## src/rtl/pipe_pkg.sv

```systemverilog
// Shared pipeline definitions: debug controller state encoding and the default
// NOP word also used by decode.
package pipe_pkg;

    typedef enum logic [1:0] {
        DBG_RUN  = 2'b00,
        DBG_HALT = 2'b01,
        DBG_STEP = 2'b10
    } dbg_state_t;

    localparam logic [31:0] NOP_DEFAULT = 32'h0000_0000;

endpackage

```

## src/rtl/pipe_stage_reg_if.sv

```systemverilog
// Inter-stage bus: upstream word, hazard controls and the registered stage outputs.
interface pipe_stage_reg_if #(
    parameter int unsigned DATA_W = 32,
    parameter int unsigned PC_W   = 8
);

    logic              stall;
    logic              flush;
    logic [DATA_W-1:0] in_data;
    logic [PC_W-1:0]   in_pc;
    logic              in_valid;
    logic [DATA_W-1:0] out_data;
    logic [PC_W-1:0]   out_pc;
    logic              out_valid;
    logic              flush_pending;

    modport master (
        output stall, flush, in_data, in_pc, in_valid,
        input  out_data, out_pc, out_valid, flush_pending
    );

    modport slave (
        input  stall, flush, in_data, in_pc, in_valid,
        output out_data, out_pc, out_valid, flush_pending
    );

endinterface

```

## src/rtl/dbg_step_ctrl.sv

```systemverilog
// Debug run/halt/step-N controller. gate reflects the current (pre-transition)
// state; step_done pulses on the advance that consumes the last step.
module dbg_step_ctrl
    import pipe_pkg::*;
#(
    parameter int unsigned STEP_W    = 8,
    parameter bit          RESET_RUN = 1'b1
) (
    input  logic              clock,
    input  logic              reset,
    input  logic              halt_req,
    input  logic              run_req,
    input  logic              step_req,
    input  logic [STEP_W-1:0] step_count,
    input  logic              stall,
    output dbg_state_t        state,
    output logic [STEP_W-1:0] steps_left,
    output logic              gate,
    output logic              step_done
);

    localparam dbg_state_t RESET_STATE = RESET_RUN ? DBG_RUN : DBG_HALT;

    dbg_state_t        state_q, state_d;
    logic [STEP_W-1:0] steps_q, steps_d;
    logic              advance;

    always_comb begin
        state_d   = state_q;
        steps_d   = steps_q;
        step_done = 1'b0;
        gate      = (state_q == DBG_RUN) || (state_q == DBG_STEP);
        advance   = gate && !stall;

        unique case (state_q)
            DBG_RUN: begin
                if (halt_req) state_d = DBG_HALT;
            end
            DBG_HALT: begin
                // halt outranks run, run outranks step
                if (!halt_req) begin
                    if (run_req) begin
                        state_d = DBG_RUN;
                    end else if (step_req && (step_count != '0)) begin
                        state_d = DBG_STEP;
                        steps_d = step_count;
                    end
                end
            end
            DBG_STEP: begin
                if (halt_req) begin
                    state_d = DBG_HALT;
                    steps_d = '0;
                end else if (run_req) begin
                    state_d = DBG_RUN;
                    steps_d = '0;
                end else if (advance) begin
                    steps_d = steps_q - STEP_W'(1);
                    if (steps_q == STEP_W'(1)) begin
                        state_d   = DBG_HALT;
                        step_done = 1'b1;
                    end
                end
            end
            default: begin
                state_d = DBG_HALT;
                steps_d = '0;
            end
        endcase
    end

    always_ff @(negedge clock or posedge reset) begin
        if (reset) begin
            state_q <= RESET_STATE;
            steps_q <= '0;
        end else begin
            state_q <= state_d;
            steps_q <= steps_d;
        end
    end

    assign state      = state_q;
    assign steps_left = steps_q;

endmodule

```

## src/rtl/pipe_stage_reg.sv

```systemverilog
// Inter-stage pipeline register with stall, flush / remembered flush, debug
// run-halt-step gating and saturating stall/bubble counters. Updates on falling edge.
module pipe_stage_reg
    import pipe_pkg::*;
#(
    parameter int unsigned       DATA_W    = 32,
    parameter int unsigned       PC_W      = 8,
    parameter logic [DATA_W-1:0] NOP_VALUE = DATA_W'(NOP_DEFAULT),
    parameter int unsigned       STEP_W    = 8,
    parameter int unsigned       CNT_W     = 16,
    parameter bit                RESET_RUN = 1'b1
) (
    input  logic              clock,
    input  logic              reset,
    input  logic              debug_reset,
    pipe_stage_reg_if.slave   bus,
    input  logic              dbg_halt_req,
    input  logic              dbg_run_req,
    input  logic              dbg_step_req,
    input  logic [STEP_W-1:0] dbg_step_count,
    output logic [1:0]        dbg_state,
    output logic [STEP_W-1:0] dbg_steps_left,
    output logic [CNT_W-1:0]  stall_cnt,
    output logic [CNT_W-1:0]  bubble_cnt
);

    logic [DATA_W-1:0] data_q, data_d;
    logic [PC_W-1:0]   pc_q, pc_d;
    logic              valid_q, valid_d;
    logic              pending_q, pending_d;
    logic [CNT_W-1:0]  stall_cnt_q, stall_cnt_d;
    logic [CNT_W-1:0]  bubble_cnt_q, bubble_cnt_d;

    dbg_state_t state;
    logic       gate;
    logic       advance;
    logic       step_done;

    // A debug_reset cycle must not consume a pending step.
    dbg_step_ctrl #(
        .STEP_W    (STEP_W),
        .RESET_RUN (RESET_RUN)
    ) u_dbg_step_ctrl (
        .clock      (clock),
        .reset      (reset),
        .halt_req   (dbg_halt_req),
        .run_req    (dbg_run_req),
        .step_req   (dbg_step_req),
        .step_count (dbg_step_count),
        .stall      (bus.stall | debug_reset),
        .state      (state),
        .steps_left (dbg_steps_left),
        .gate       (gate),
        .step_done  (step_done)
    );

    assign advance = gate && !bus.stall;

    always_comb begin
        data_d       = data_q;
        pc_d         = pc_q;
        valid_d      = valid_q;
        pending_d    = pending_q;
        stall_cnt_d  = stall_cnt_q;
        bubble_cnt_d = bubble_cnt_q;

        if (debug_reset) begin
            data_d       = NOP_VALUE;
            pc_d         = '0;
            valid_d      = 1'b0;
            pending_d    = 1'b0;
            stall_cnt_d  = '0;
            bubble_cnt_d = '0;
        end else begin
            if (advance) begin
                pc_d      = bus.in_pc;
                pending_d = 1'b0;
                if (bus.flush || pending_q) begin
                    data_d  = NOP_VALUE;
                    valid_d = 1'b0;
                    if (!(&bubble_cnt_q)) bubble_cnt_d = bubble_cnt_q + CNT_W'(1);
                end else begin
                    data_d  = bus.in_data;
                    valid_d = bus.in_valid;
                end
            end else if (bus.flush) begin
                pending_d = 1'b1;
            end

            // Stalls while halted are not counted.
            if (gate && bus.stall && !(&stall_cnt_q)) stall_cnt_d = stall_cnt_q + CNT_W'(1);
        end
    end

    always_ff @(negedge clock or posedge reset) begin
        if (reset) begin
            data_q       <= NOP_VALUE;
            pc_q         <= '0;
            valid_q      <= 1'b0;
            pending_q    <= 1'b0;
            stall_cnt_q  <= '0;
            bubble_cnt_q <= '0;
        end else begin
            data_q       <= data_d;
            pc_q         <= pc_d;
            valid_q      <= valid_d;
            pending_q    <= pending_d;
            stall_cnt_q  <= stall_cnt_d;
            bubble_cnt_q <= bubble_cnt_d;
        end
    end

    assign bus.out_data      = data_q;
    assign bus.out_pc        = pc_q;
    assign bus.out_valid     = valid_q;
    assign bus.flush_pending = pending_q;
    assign dbg_state         = state;
    assign stall_cnt         = stall_cnt_q;
    assign bubble_cnt        = bubble_cnt_q;

    // The last step always lands the controller in HALT.
    a_step_done_halts: assert property (
        @(negedge clock) disable iff (reset) step_done |=> (dbg_state == DBG_HALT)
    );

endmodule

```

## src/flat_wrapper.sv

```systemverilog
// flat-port wrapper written by rule: the top's interface ports become plain ports
module pipe_stage_reg_flat import pipe_pkg::*;
#(
    parameter int unsigned       DATA_W    = 32,
    parameter int unsigned       PC_W      = 8,
    parameter logic [DATA_W-1:0] NOP_VALUE = DATA_W'(NOP_DEFAULT),
    parameter int unsigned       STEP_W    = 8,
    parameter int unsigned       CNT_W     = 16,
    parameter bit                RESET_RUN = 1'b1
)
  (clock, reset, debug_reset, dbg_halt_req, dbg_run_req, dbg_step_req, dbg_step_count, dbg_state, dbg_steps_left, stall_cnt, bubble_cnt, bus_stall, bus_flush, bus_in_data, bus_in_pc, bus_in_valid, bus_out_data, bus_out_pc, bus_out_valid, bus_flush_pending);
  pipe_stage_reg_if #(.DATA_W(DATA_W), .PC_W(PC_W)) bus_i ();
  input  logic clock;
  input  logic reset;
  input  logic debug_reset;
  input  logic dbg_halt_req;
  input  logic dbg_run_req;
  input  logic dbg_step_req;
  input  logic [STEP_W-1:0] dbg_step_count;
  output logic [1:0] dbg_state;
  output logic [STEP_W-1:0] dbg_steps_left;
  output logic [CNT_W-1:0] stall_cnt;
  output logic [CNT_W-1:0] bubble_cnt;
  input wire logic [$bits(bus_i.stall)-1:0] bus_stall;
  input wire logic [$bits(bus_i.flush)-1:0] bus_flush;
  input wire logic [$bits(bus_i.in_data)-1:0] bus_in_data;
  input wire logic [$bits(bus_i.in_pc)-1:0] bus_in_pc;
  input wire logic [$bits(bus_i.in_valid)-1:0] bus_in_valid;
  output wire logic [$bits(bus_i.out_data)-1:0] bus_out_data;
  output wire logic [$bits(bus_i.out_pc)-1:0] bus_out_pc;
  output wire logic [$bits(bus_i.out_valid)-1:0] bus_out_valid;
  output wire logic [$bits(bus_i.flush_pending)-1:0] bus_flush_pending;
  assign bus_i.stall = bus_stall;
  assign bus_i.flush = bus_flush;
  assign bus_i.in_data = bus_in_data;
  assign bus_i.in_pc = bus_in_pc;
  assign bus_i.in_valid = bus_in_valid;
  assign bus_out_data = bus_i.out_data;
  assign bus_out_pc = bus_i.out_pc;
  assign bus_out_valid = bus_i.out_valid;
  assign bus_flush_pending = bus_i.flush_pending;
  pipe_stage_reg #(.DATA_W(DATA_W), .PC_W(PC_W), .NOP_VALUE(NOP_VALUE), .STEP_W(STEP_W), .CNT_W(CNT_W), .RESET_RUN(RESET_RUN)) u_core (.clock(clock), .reset(reset), .debug_reset(debug_reset), .bus(bus_i), .dbg_halt_req(dbg_halt_req), .dbg_run_req(dbg_run_req), .dbg_step_req(dbg_step_req), .dbg_step_count(dbg_step_count), .dbg_state(dbg_state), .dbg_steps_left(dbg_steps_left), .stall_cnt(stall_cnt), .bubble_cnt(bubble_cnt));
endmodule
```

## config.mk

```make
export PLATFORM = ihp-sg13g2
export DESIGN_NAME = pipe_stage_reg_flat
export DESIGN_NICKNAME = d
export VERILOG_FILES = /design/src/rtl/pipe_pkg.sv /design/src/rtl/pipe_stage_reg_if.sv /design/src/rtl/dbg_step_ctrl.sv /design/src/rtl/pipe_stage_reg.sv /design/src/flat_wrapper.sv
export SDC_FILE = /design/constraint.sdc
export NUM_CORES = 1
export LEC_CHECK = 0
export BUFFER_PORTS_ARGS = -buffer_cell sg13g2_buf_2
export CAP_MARGIN = 20
export CORE_MARGIN = 25
export CORE_UTILIZATION = 50
export DETAILED_ROUTE_END_ITERATION = 8
export HOLD_SLACK_MARGIN = 0.02
export MAX_ROUTING_LAYER = Metal4
export PLACE_DENSITY = 0.89
export SLEW_MARGIN = 30
export SYNTH_ARGS = -nofsm -noshare
export SYNTH_HDL_FRONTEND = slang
export SYNTH_SLANG_ARGS = --single-unit
```

## constraint.sdc

```tcl
create_clock -name clock -period 2.08 [get_ports clock]
set_input_delay 0.104 -clock clock [delete_from_list [all_inputs] [get_ports clock]]
set_output_delay 0.104 -clock clock [all_outputs]
set_load 0.02 [all_outputs]
```

* After elaboration in Yosys (flattened, before gate mapping)
Index checks and enable logic that the tools add are counted.
** Storage, ports and cells
- Register bits :: 84
- Logic and storage cells :: 78
- Output and inout bits :: 84
** Operators by class
- Bitwise logic cells :: 2
- Multiplexer cells :: 33
- Reductions and logical operators :: 21
- Eq/ne operators :: 11
- Add/subtract/negate cells :: 3
** Operator list (count)
- $mux W16 :: 6
- $mux W32 :: 3
- $mux W8 :: 8
- $add A16 B1 Y16 const B :: 2
- $reduce_and A16 Y1 :: 2
- $pmux W8 S3 :: 1
- $mux W2 :: 8
- $ne A2 B2 Y1 const B :: 5
- $reduce_and A5 Y1 :: 2
- $eq A8 B1 Y1 const B :: 1
- $reduce_bool A8 Y1 :: 1
- $sub A8 B1 Y8 const B :: 1
- $mux W1 :: 6
- $pmux W2 S3 :: 1
- $reduce_bool A2 Y1 :: 3
- $logic_and A1 B1 Y1 :: 5
- $ne A4 B3 Y1 const B :: 1
- $ne A4 B4 Y1 const B :: 1
- $logic_not A1 Y1 :: 3
- $ne A3 B3 Y1 const B :: 1
- $reduce_and A3 Y1 :: 1
- $reduce_bool A3 Y1 :: 1
- $eq A2 B1 Y1 const B :: 1
- $eq A2 B2 Y1 const B :: 1
- other kinds (4) :: 5

* Logic depth before layout (Yosys ltp)
Gate-level depths: netlist of run 1.
- Depth in word-level cells :: 7
- Gate-level depth with buffers :: 8
- Mapped depth without buffers :: 5

* Hierarchy
From an unflattened synthesis of run 1, not the netlist that was laid out.
** Unflattened totals
- Cells, all modules :: 446
- Area total of the unflattened synthesis :: 7503.0 sq um
** Modules (own cells, without submodules)
- pipe_stage_reg :: sequential area each 3625.2 sq um, times used 1, cells each 355, area each 6173.2 sq um
- dbg_step_ctrl :: sequential area each 489.9 sq um, times used 1, cells each 91, area each 1329.8 sq um

==> results of run 1 <==
==> sequential cells by signal, indices dropped and copies added (netlist names) <==
| signal | count |
|---|---|
| u_core.stall_cnt | 16 |
| u_core.u_dbg_step_ctrl.state | 2 |
| u_core.u_dbg_step_ctrl.steps_left | 8 |
| u_core.bubble_cnt | 16 |
| u_core.bus.out_data | 32 |
| u_core.bus.out_valid | 1 |
| u_core.bus.out_pc | 8 |
| u_core.bus.flush_pending | 1 |
==> logic make-up (layout without fill, tap and decap cells) <==
| logic type | after synthesis | in the layout |
|---|---|---|
| AOI/OAI and AO/OA | 110 | 110 |
| xor gates and xnor gates | 13 | 13 |
| buffers and inverters | 78 | 368 |
| DFF | 84 | 84 |
| muxes | 1 | 1 |
| and+or+nand+nor | 125 | 125 |
==> worst paths after layout <==
kind                                          from                      end  slack (ns)  cells after the start
hold reg to reg            u_core.bus.out_data[27]  u_core.bus.out_data[27]        0.32                      2
max in group asynchronous                    reset  u_core.bus.out_data[30]        0.65                      4
setup reg to reg               u_core.stall_cnt[0]      u_core.stall_cnt[0]        0.47                      6
setup / recovery               u_core.stall_cnt[9]             stall_cnt[9]        0.21                      1
hold / removal             u_core.bus.out_data[27]  u_core.bus.out_data[27]        0.32                      2
min in group asynchronous                    reset  u_core.bus.out_data[15]        1.05                      2
==> synth_stat cells, drive strengths merged, types with 5 or more instances <==
master,number,share of area
a21oi,20,0.025
and2,11,0.014
nand2,13,0.013
dfrbpq,84,0.58
xor2,11,0.022
nor2b,5,0.0064
nor2,26,0.027
or2,5,0.0069
a22oi,46,0.070
buf,21,0.022
nor3,9,0.013
and4,5,0.010
or4,5,0.010
nand3,16,0.020
inv,57,0.044
nor4,8,0.015
nand4,8,0.012
o21ai,39,0.050
==> where the power goes <==
part / internal (W) / total [W] / switching (W)
combinational: 0.000123 / 0.000305 / 0.000182
clock: 0.000726 / 0.00143 / 0.000700
sequential: 0.00227 / 0.00232 / 0.0000433
total: 0.00312 / 0.00405 / 0.000925
==> routing by layer <==
metal   routed length [um]  track usage  share of wire  up-vias
Metal5                   0            -              0        -
Metal4                 883      0.00220          0.045        0
Metal3                8100        0.128           0.42      166
Metal2               10500        0.250           0.54     1856
Metal1                   -            -              -     2088
==> cell type report <==
| type | count | area share |
|---|---|---|
| clock buffers | 17 | 0.0405 |
| clock inverters | 96 | 0.0540 |
| inverters | 56 | 0.0321 |
| multi-input cells | 249 | 0.263 |
| flip-flops and latches | 84 | 0.425 |
| repair buffers | 199 | 0.185 |
==> through the flow <==
step | instance area [sq um] | setup TNS [ns]
after floorplan | 7130 | -0.595
after CTS | 9670 | 0
final | 9670 | 0
after global placement | 8760 | -0.0284
after global routing | 9670 | 0
after detailed placement | 8760 | -0.557
==> metrics.yaml, run 1 <==
status: "finished with violations"
violations: "fanout limit"
synth_compound_area_frac: 0.155
maxCapViolCount: 0
utilization: 0.696
dp_cells: 589
multi_input_area_sq_um: 2550
holdWs_ns: 0.315
drt-initial-drc-count: 381
area_growth_syn_to_layout_pct: 35.7
yosys_warnings: 1
diodes: 0
max_slew_margin: 0.835
vias: 4110
max_slew.worst_pin.slew_ns: 0.414
syn_area_per_cell_sq_um: 17.3
root_buffer: "buf_4"
grt_max_degree: 17
wirelength_um: 19400
drt_first_pass_iters: 5
ctsHoldBuffers: 0
crit_path_max_incr_delay_ns: 0.25
crit_family: "flip-flops"
vias_per_cell: 5.86
cp.arrival_ns: 1.76
final_common_cell: "buf_2"
cts_buffers: 17
grt_pass1_vias: 4087
muxShareOfSynthArea: 0.00255
synth_simple_gate_area_frac: 0.173
final_cell_mix: "buf_2, inv_1, dfrbpq_1"
cp_slowest_cell: "dfrbpq_1"
synth_comb_area_leader: "simple AND/OR/NAND/NOR gates"
max-vdd-ir-drop_mv: 5.82
die_y_um: 169
ys_types: 32
coreArea_sq_um: 13900
hold_viol_final: 0
stdcell_count: 701
synthXorXnorAreaFrac: 0.0265
rsz0062_at_grt: "false"
pre_cts_slack_ns: -0.0546
dieWidth_um: 169
drv_slew: 0
die-area_sq_um: 28700
cts_setup_buffers: 0
ant_nets: 0
track_usage: 0.127
cts_tree: "built"
cts_sinks: 84
grt_pass1_wl_um: 29500
synth.ff_latch_count: 84
path_buf_inv: 1
ioPinCount: 141
hold_path_class: "flip-flop to flip-flop"
clock_path_buffers: 2
drive_above_1_share: 0.260
cp_max_fo: 8
drv_fanout: 1
grt.overflow.total: 0
start_util: 0.513
clock_latency_ns: 0.35
p_leak_nw: 331
dp_hpwl_um: 14500
clk_pin_slew_ns: 0.03
gp_congestion: 0.777
critPathLaunchType: "flip-flop"
post_cts_resized: 0
cp-end-kind: "output pin"
syn_inst: 411
cp.required_ns: 1.98
portBuffers: 140
ff_latch_area_sq_um: 4120
cp_cell_sequence: "buf_2"
ys_seq_area_frac: 0.578
ys.flop_type: "dfrbpq_1"
syn-num-nets: 468
crit_type: "flip-flop to output pin"
fill_cells: 634
routedWlPerCell_um: 27.7
skew_ns: 0.0262
fp-row-count: 31
tap_cells: 0
drc: 0
syn-cell-area_sq_um: 7130
power_w: 0.00405
htreeDepth: 4
nNetsFinal: 748
powerDensity_nw_per_um2: 418
fin_ws_ns: 0.214
finalSetupViolCount: 0
antenna_found_initial: 0
No activity file was read; power rests on OpenSTA's default activity.
==> inputs of run 2 (changes only) <==
CELL_PAD_IN_SITES_DETAIL_PLACEMENT = 1   (was unset)
CELL_PAD_IN_SITES_GLOBAL_PLACEMENT = 1   (was unset)
CORE_UTILIZATION = 40   (was 50)
GPL_ROUTABILITY_DRIVEN = 0   (was unset)
PLACE_DENSITY = 0.9   (was 0.89)
==> metrics.yaml, run 2 (synthesized netlist as in run 1, its figures left out) <==
status: "finished with violations"
violations: "fanout limit"
ioPinCount: 141  # unchanged
fp-row-count: 34  # +9.7%
clk_pin_slew_ns: 0.03  # about the same
powerDensity_nw_per_um2: 422  # +0.89%
largest_reg_flops: 32  # unchanged
utilization: 0.567  # -0.129
max_slew.worst_pin.slew_ns: 0.318  # -0.0955 ns
area_growth_syn_to_layout_pct: 35.9
crit_type: "flip-flop to output pin"
cts_sinks: 84  # unchanged
drt_first_pass_iters: 4  # -1
die-area_sq_um: 33700  # +17%
worstRegToRegCells: 6  # unchanged
drt-initial-drc-count: 237  # -38%
start_util: 0.417  # -0.0959
root_buffer: "buf_4"
grt_max_degree: 17  # unchanged
reg2reg_slack_ns: 0.67  # +0.20 ns
finalSetupViolCount: 0  # unchanged
htreeDepth: 4  # unchanged
vias_per_cell: 5.86  # about the same
critPathLaunchType: "flip-flop"
routedWlPerCell_um: 30.6  # +11%
clock_path_buffers: 2  # unchanged
grt.overflow.total: 0  # unchanged
grt_pass1_wl_um: 33100  # +12%
diodes: 0  # unchanged
dp_cells: 594  # +0.85%
cp_cell_sequence: "buf_2"
crit_family: "flip-flops"
cp_max_fo: 8  # unchanged
wirelength_um: 21600  # +11%
portBuffers: 140  # unchanged
drv_slew: 0  # unchanged
hold_path_class: "flip-flop to flip-flop"
cp.required_ns: 1.98  # about the same
max_slew_margin: 0.873  # +0.0381
final_common_cell: "buf_2"
tap_cells: 0  # unchanged
ctsHoldBuffers: 0  # unchanged
post_cts_resized: 0  # unchanged
dp_hpwl_um: 15700  # +8.1%
grt_pass1_vias: 4355  # +6.6%
dieWidth_um: 183  # +8.3%
drc: 0  # unchanged
cp.arrival_ns: 1.78  # +0.02 ns
hp-start: "u_core.stall_cnt[5]"
nNetsFinal: 753  # +0.67%
min_path_cells: 2  # unchanged
clock_latency_ns: 0.34  # about the same
p_leak_nw: 431  # +30%
ant_nets: 0  # unchanged
cts_setup_buffers: 0  # unchanged
max-vdd-ir-drop_mv: 14.1  # +140%
stdcell_count: 706  # +0.71%
r2r-end: "u_core.stall_cnt[12]"
drv_fanout: 1  # unchanged
crit_path_max_incr_delay_ns: 0.27  # +0.02 ns
cp_slowest_cell: "dfrbpq_1"
vias: 4140  # +0.73%
placed_area_sq_um: 8780  # +0.17%
hold_viol_final: 0  # unchanged
fill_cells: 1236  # +95%
cts_buffers: 17  # unchanged
holdPathEnd: "u_core.stall_cnt[5]"
r2r_start: "u_core.stall_cnt[1]"
skew_ns: 0.0197  # -0.00646 ns
rsz0062_at_grt: "false"
final_cell_mix: "buf_2, inv_1, dfrbpq_1"
die_y_um: 183  # +8.3%
maxCapViolCount: 0  # unchanged
cts_tree: "built"
drive_above_1_share: 0.259  # -0.000422
antenna_found_initial: 0  # unchanged
coreArea_sq_um: 17100  # +23%
path_buf_inv: 1  # unchanged
stdcell_area_sq_um: 9690  # +0.15%
track_usage: 0.121  # -0.00549
cp-end-kind: "output pin"
## run 2: cell types whose count changed in the layout (fill, tap and decap cells not counted)
cell | previous run | this run
buf_1 | 43 | 47
buf_2 | 152 | 154
buf_4 | 1 | 2
buf_8 | 20 | 18
## run 2: through the flow
step           setup TNS [ns]  worst slack, ns  total power [W]  hold slack (ns)
3_5_place_dp           -0.959          -0.0607          0.00282            0.309
4_1_cts                     0            0.169          0.00410            0.328
5_1_grt                     0            0.117          0.00430            0.347
6_report                    0            0.191          0.00409            0.325
2_1_floorplan          -0.595          -0.0198          0.00265            0.347
3_3_place_gp           -0.111          -0.0236          0.00280            0.301
## run 2: final cells by class
class                   instances  area [sq um]  area share
flip-flops and latches         84          4120       0.425
multi-input cells             249          2550       0.263
repair buffers                204          1800       0.186
clock inverters                96           523      0.0539
clock buffers                  17           392      0.0405
inverters                      56           310      0.0320
## run 2: worst max-delay path by stage
| stage | startpoint | to | cells after the start |
|---|---|---|---|
| after floorplan | debug_reset | u_core.bus.out_data[0] | 7 |
| after global placement | bus_stall | u_core.bubble_cnt[5] | 7 |
| after detailed placement | bus_stall | u_core.bus.out_data[17] | 8 |
| after CTS | u_core.u_dbg_step_ctrl.state[0] | dbg_state[0] | 1 |
| after global routing | u_core.stall_cnt[9] | stall_cnt[9] | 1 |
| final | u_core.u_dbg_step_ctrl.state[0] | dbg_state[0] | 1 |
## run 2: power breakdown
group | switching [W] | internal (W)
clock network | 0.000734 | 0.000726
registers | 0.0000465 | 0.00227
logic | 0.000190 | 0.000120
total | 0.000970 | 0.00312
## run 2: layer usage
layer   global-route usage  up-vias  wire length, um
Metal5                   -        -                0
Metal4            0.000797        0              477
Metal3               0.124       78             8890
Metal2               0.239     1973            12300
Metal1                   -     2089                -
==> inputs of run 3 (changes only) <==
MAX_ROUTING_LAYER = unset   (was Metal4)
==> metrics.yaml, run 3 (synthesized netlist as in run 1, its figures left out) <==
grt_pass1_vias: 4345  # -0.23%
min_path_cells: 2  # unchanged
largest_reg_flops: 32  # unchanged
ff_latch_area_sq_um: 4120  # unchanged
drc: 0  # unchanged
drv_fanout: 1  # unchanged
coreArea_sq_um: 17100  # unchanged
max_slew_margin: 0.874  # +0.00118
p_comb_frac: 0.076  # about the same
path_buf_inv: 1  # unchanged
max_slew.worst_pin.slew_ns: 0.315  # -0.00296 ns
cts_sinks: 84  # unchanged
ant_nets: 0  # unchanged
stdcell_area_sq_um: 9690  # unchanged
powerDensity_nw_per_um2: 422  # about the same
nNetsFinal: 753  # unchanged
drv_slew: 0  # unchanged
dieWidth_um: 183  # unchanged
highest_layer: "Metal4"
portBuffers: 140  # unchanged
wirelength_um: 21600  # about the same
p_switching_w: 0.000973  # +0.27%
cp.arrival_ns: 1.78  # about the same
cts_setup_buffers: 0  # unchanged
hold_viol_final: 0  # unchanged
hold_path_class: "flip-flop to flip-flop"
post_cts_resized: 0  # unchanged
dp_hpwl_um: 15700  # unchanged
r2r-end: "u_core.stall_cnt[12]"
cp_slowest_cell: "dfrbpq_1"
final_cell_mix: "buf_2, inv_1, dfrbpq_1"
multi_input_area_sq_um: 2550  # unchanged
reg2reg_slack_ns: 0.67  # about the same
cp_cell_sequence: "buf_2"
ioPinCount: 141  # unchanged
grt_max_degree: 17  # unchanged
crit_path_max_incr_delay_ns: 0.27  # about the same
power_w: 0.00409  # about the same
track_usage: 0.0875  # -0.0339
placed_area_sq_um: 8780  # unchanged
die_y_um: 183  # unchanged
clock_latency_ns: 0.34  # about the same
fill_cells: 1236  # unchanged
vias_per_cell: 5.96  # +1.7%
start_util: 0.417  # unchanged
hp-start: "u_core.stall_cnt[5]"
violations: "fanout limit"
finalSetupViolCount: 0  # unchanged
crit_family: "flip-flops"
routedWlPerCell_um: 30.7  # about the same
vias: 4210  # +1.7%
tap_cells: 0  # unchanged
max-vdd-ir-drop_mv: 14.0  # -0.19%
diodes: 0  # unchanged
maxCapViolCount: 0  # unchanged
area_growth_syn_to_layout_pct: 35.9  # unchanged
worstRegToRegCells: 6  # unchanged
critPathLaunchType: "flip-flop"
drive_above_1_share: 0.259  # unchanged
fp-row-count: 34  # unchanged
cts_buffers: 17  # unchanged
clk_pin_slew_ns: 0.03  # about the same
dp_cells: 594  # unchanged
clock_power_share: 0.357  # about the same
power.share.sequential: 0.567  # about the same
wl_metal4_um: 469  # -1.7%
grt.overflow.total: 0  # unchanged
status: "finished with violations"
htreeDepth: 4  # unchanged
skew_ns: 0.0189  # -0.000853 ns
setup_tns_ns: 0  # unchanged
final_common_cell: "buf_2"
cp.required_ns: 1.98  # about the same
grt_pass1_wl_um: 32900  # -0.83%
antenna_found_initial: 0  # unchanged
holdWs_ns: 0.325  # +0.000144 ns
p_leak_nw: 431  # unchanged
cts_tree: "built"
drt_first_pass_iters: 4  # unchanged
cp-end-kind: "output pin"
root_buffer: "buf_4"
cp_max_fo: 8  # unchanged
holdPathEnd: "u_core.stall_cnt[5]"
crit_type: "flip-flop to output pin"
rsz0062_at_grt: "false"
die-area_sq_um: 33700  # unchanged
r2r_start: "u_core.stall_cnt[1]"
clock_path_buffers: 2  # unchanged
dr_wl_metal3_um: 8970  # +0.89%
ctsHoldBuffers: 0  # unchanged
netSwitchingFraction: 0.238  # +0.000489
wl_metal2_um: 12200  # -0.52%
drt-initial-drc-count: 280  # +18%
p_int_w: 0.00312  # about the same
stdcell_count: 706  # unchanged
==> run 3: cell type report <==
type / instances / share of cell area
repair buffers: 204 / 0.186
multi-input cells: 249 / 0.263
flip-flops and latches: 84 / 0.425
clock buffers: 17 / 0.0405
clock inverters: 96 / 0.0539
inverters: 56 / 0.0320
==> run 3: worst register-to-register path, stage delays in order, from the launching register on <==
cell and delay (ns):
dfrbpq_1 0.23, nand4_1 0.31, nor4_2 0.28, buf_1 0.17, nand3_1 0.11, xor2_1 0.11
nor2_1 0.07
==> run 3: through the flow <==
stage	setup slack, ns	util
after floorplan	-0.0198	-
after global placement	-0.0236	0.514
after detailed placement	-0.0607	0.514
after CTS	0.169	0.567
after global routing	0.117	0.567
final	0.191	0.567
==> run 3: power by group through the flow <==
stage,sequential (W),combinational [W],clock [W]
floorplan,0.00236,0.000115,0.000174
CTS,0.00232,0.000313,0.00147
global placement,0.00233,0.000292,0.000174
detailed placement,0.00234,0.000307,0.000174
finish,0.00232,0.000310,0.00146
global route,0.00232,0.000341,0.00163
==> run 3: worst max-delay path by stage <==
stage | start | to | slack [ns] | cells past startpoint
finish | u_core.stall_cnt[9] | stall_cnt[9] | 0.19 | 1
global placement | bus_stall | u_core.bubble_cnt[5] | -0.02 | 7
global route | u_core.stall_cnt[9] | stall_cnt[9] | 0.12 | 1
floorplan | debug_reset | u_core.bus.out_data[0] | -0.02 | 7
CTS | u_core.u_dbg_step_ctrl.state[0] | dbg_state[0] | 0.17 | 1
detailed placement | bus_stall | u_core.bus.out_data[17] | -0.06 | 8
==> run 3: layer usage <==
metal | GRT usage | up-vias
Metal5 | 0 | -
Metal4 | 0.000797 | 0
Metal3 | 0.124 | 83
Metal2 | 0.238 | 2036
Metal1 | - | 2091
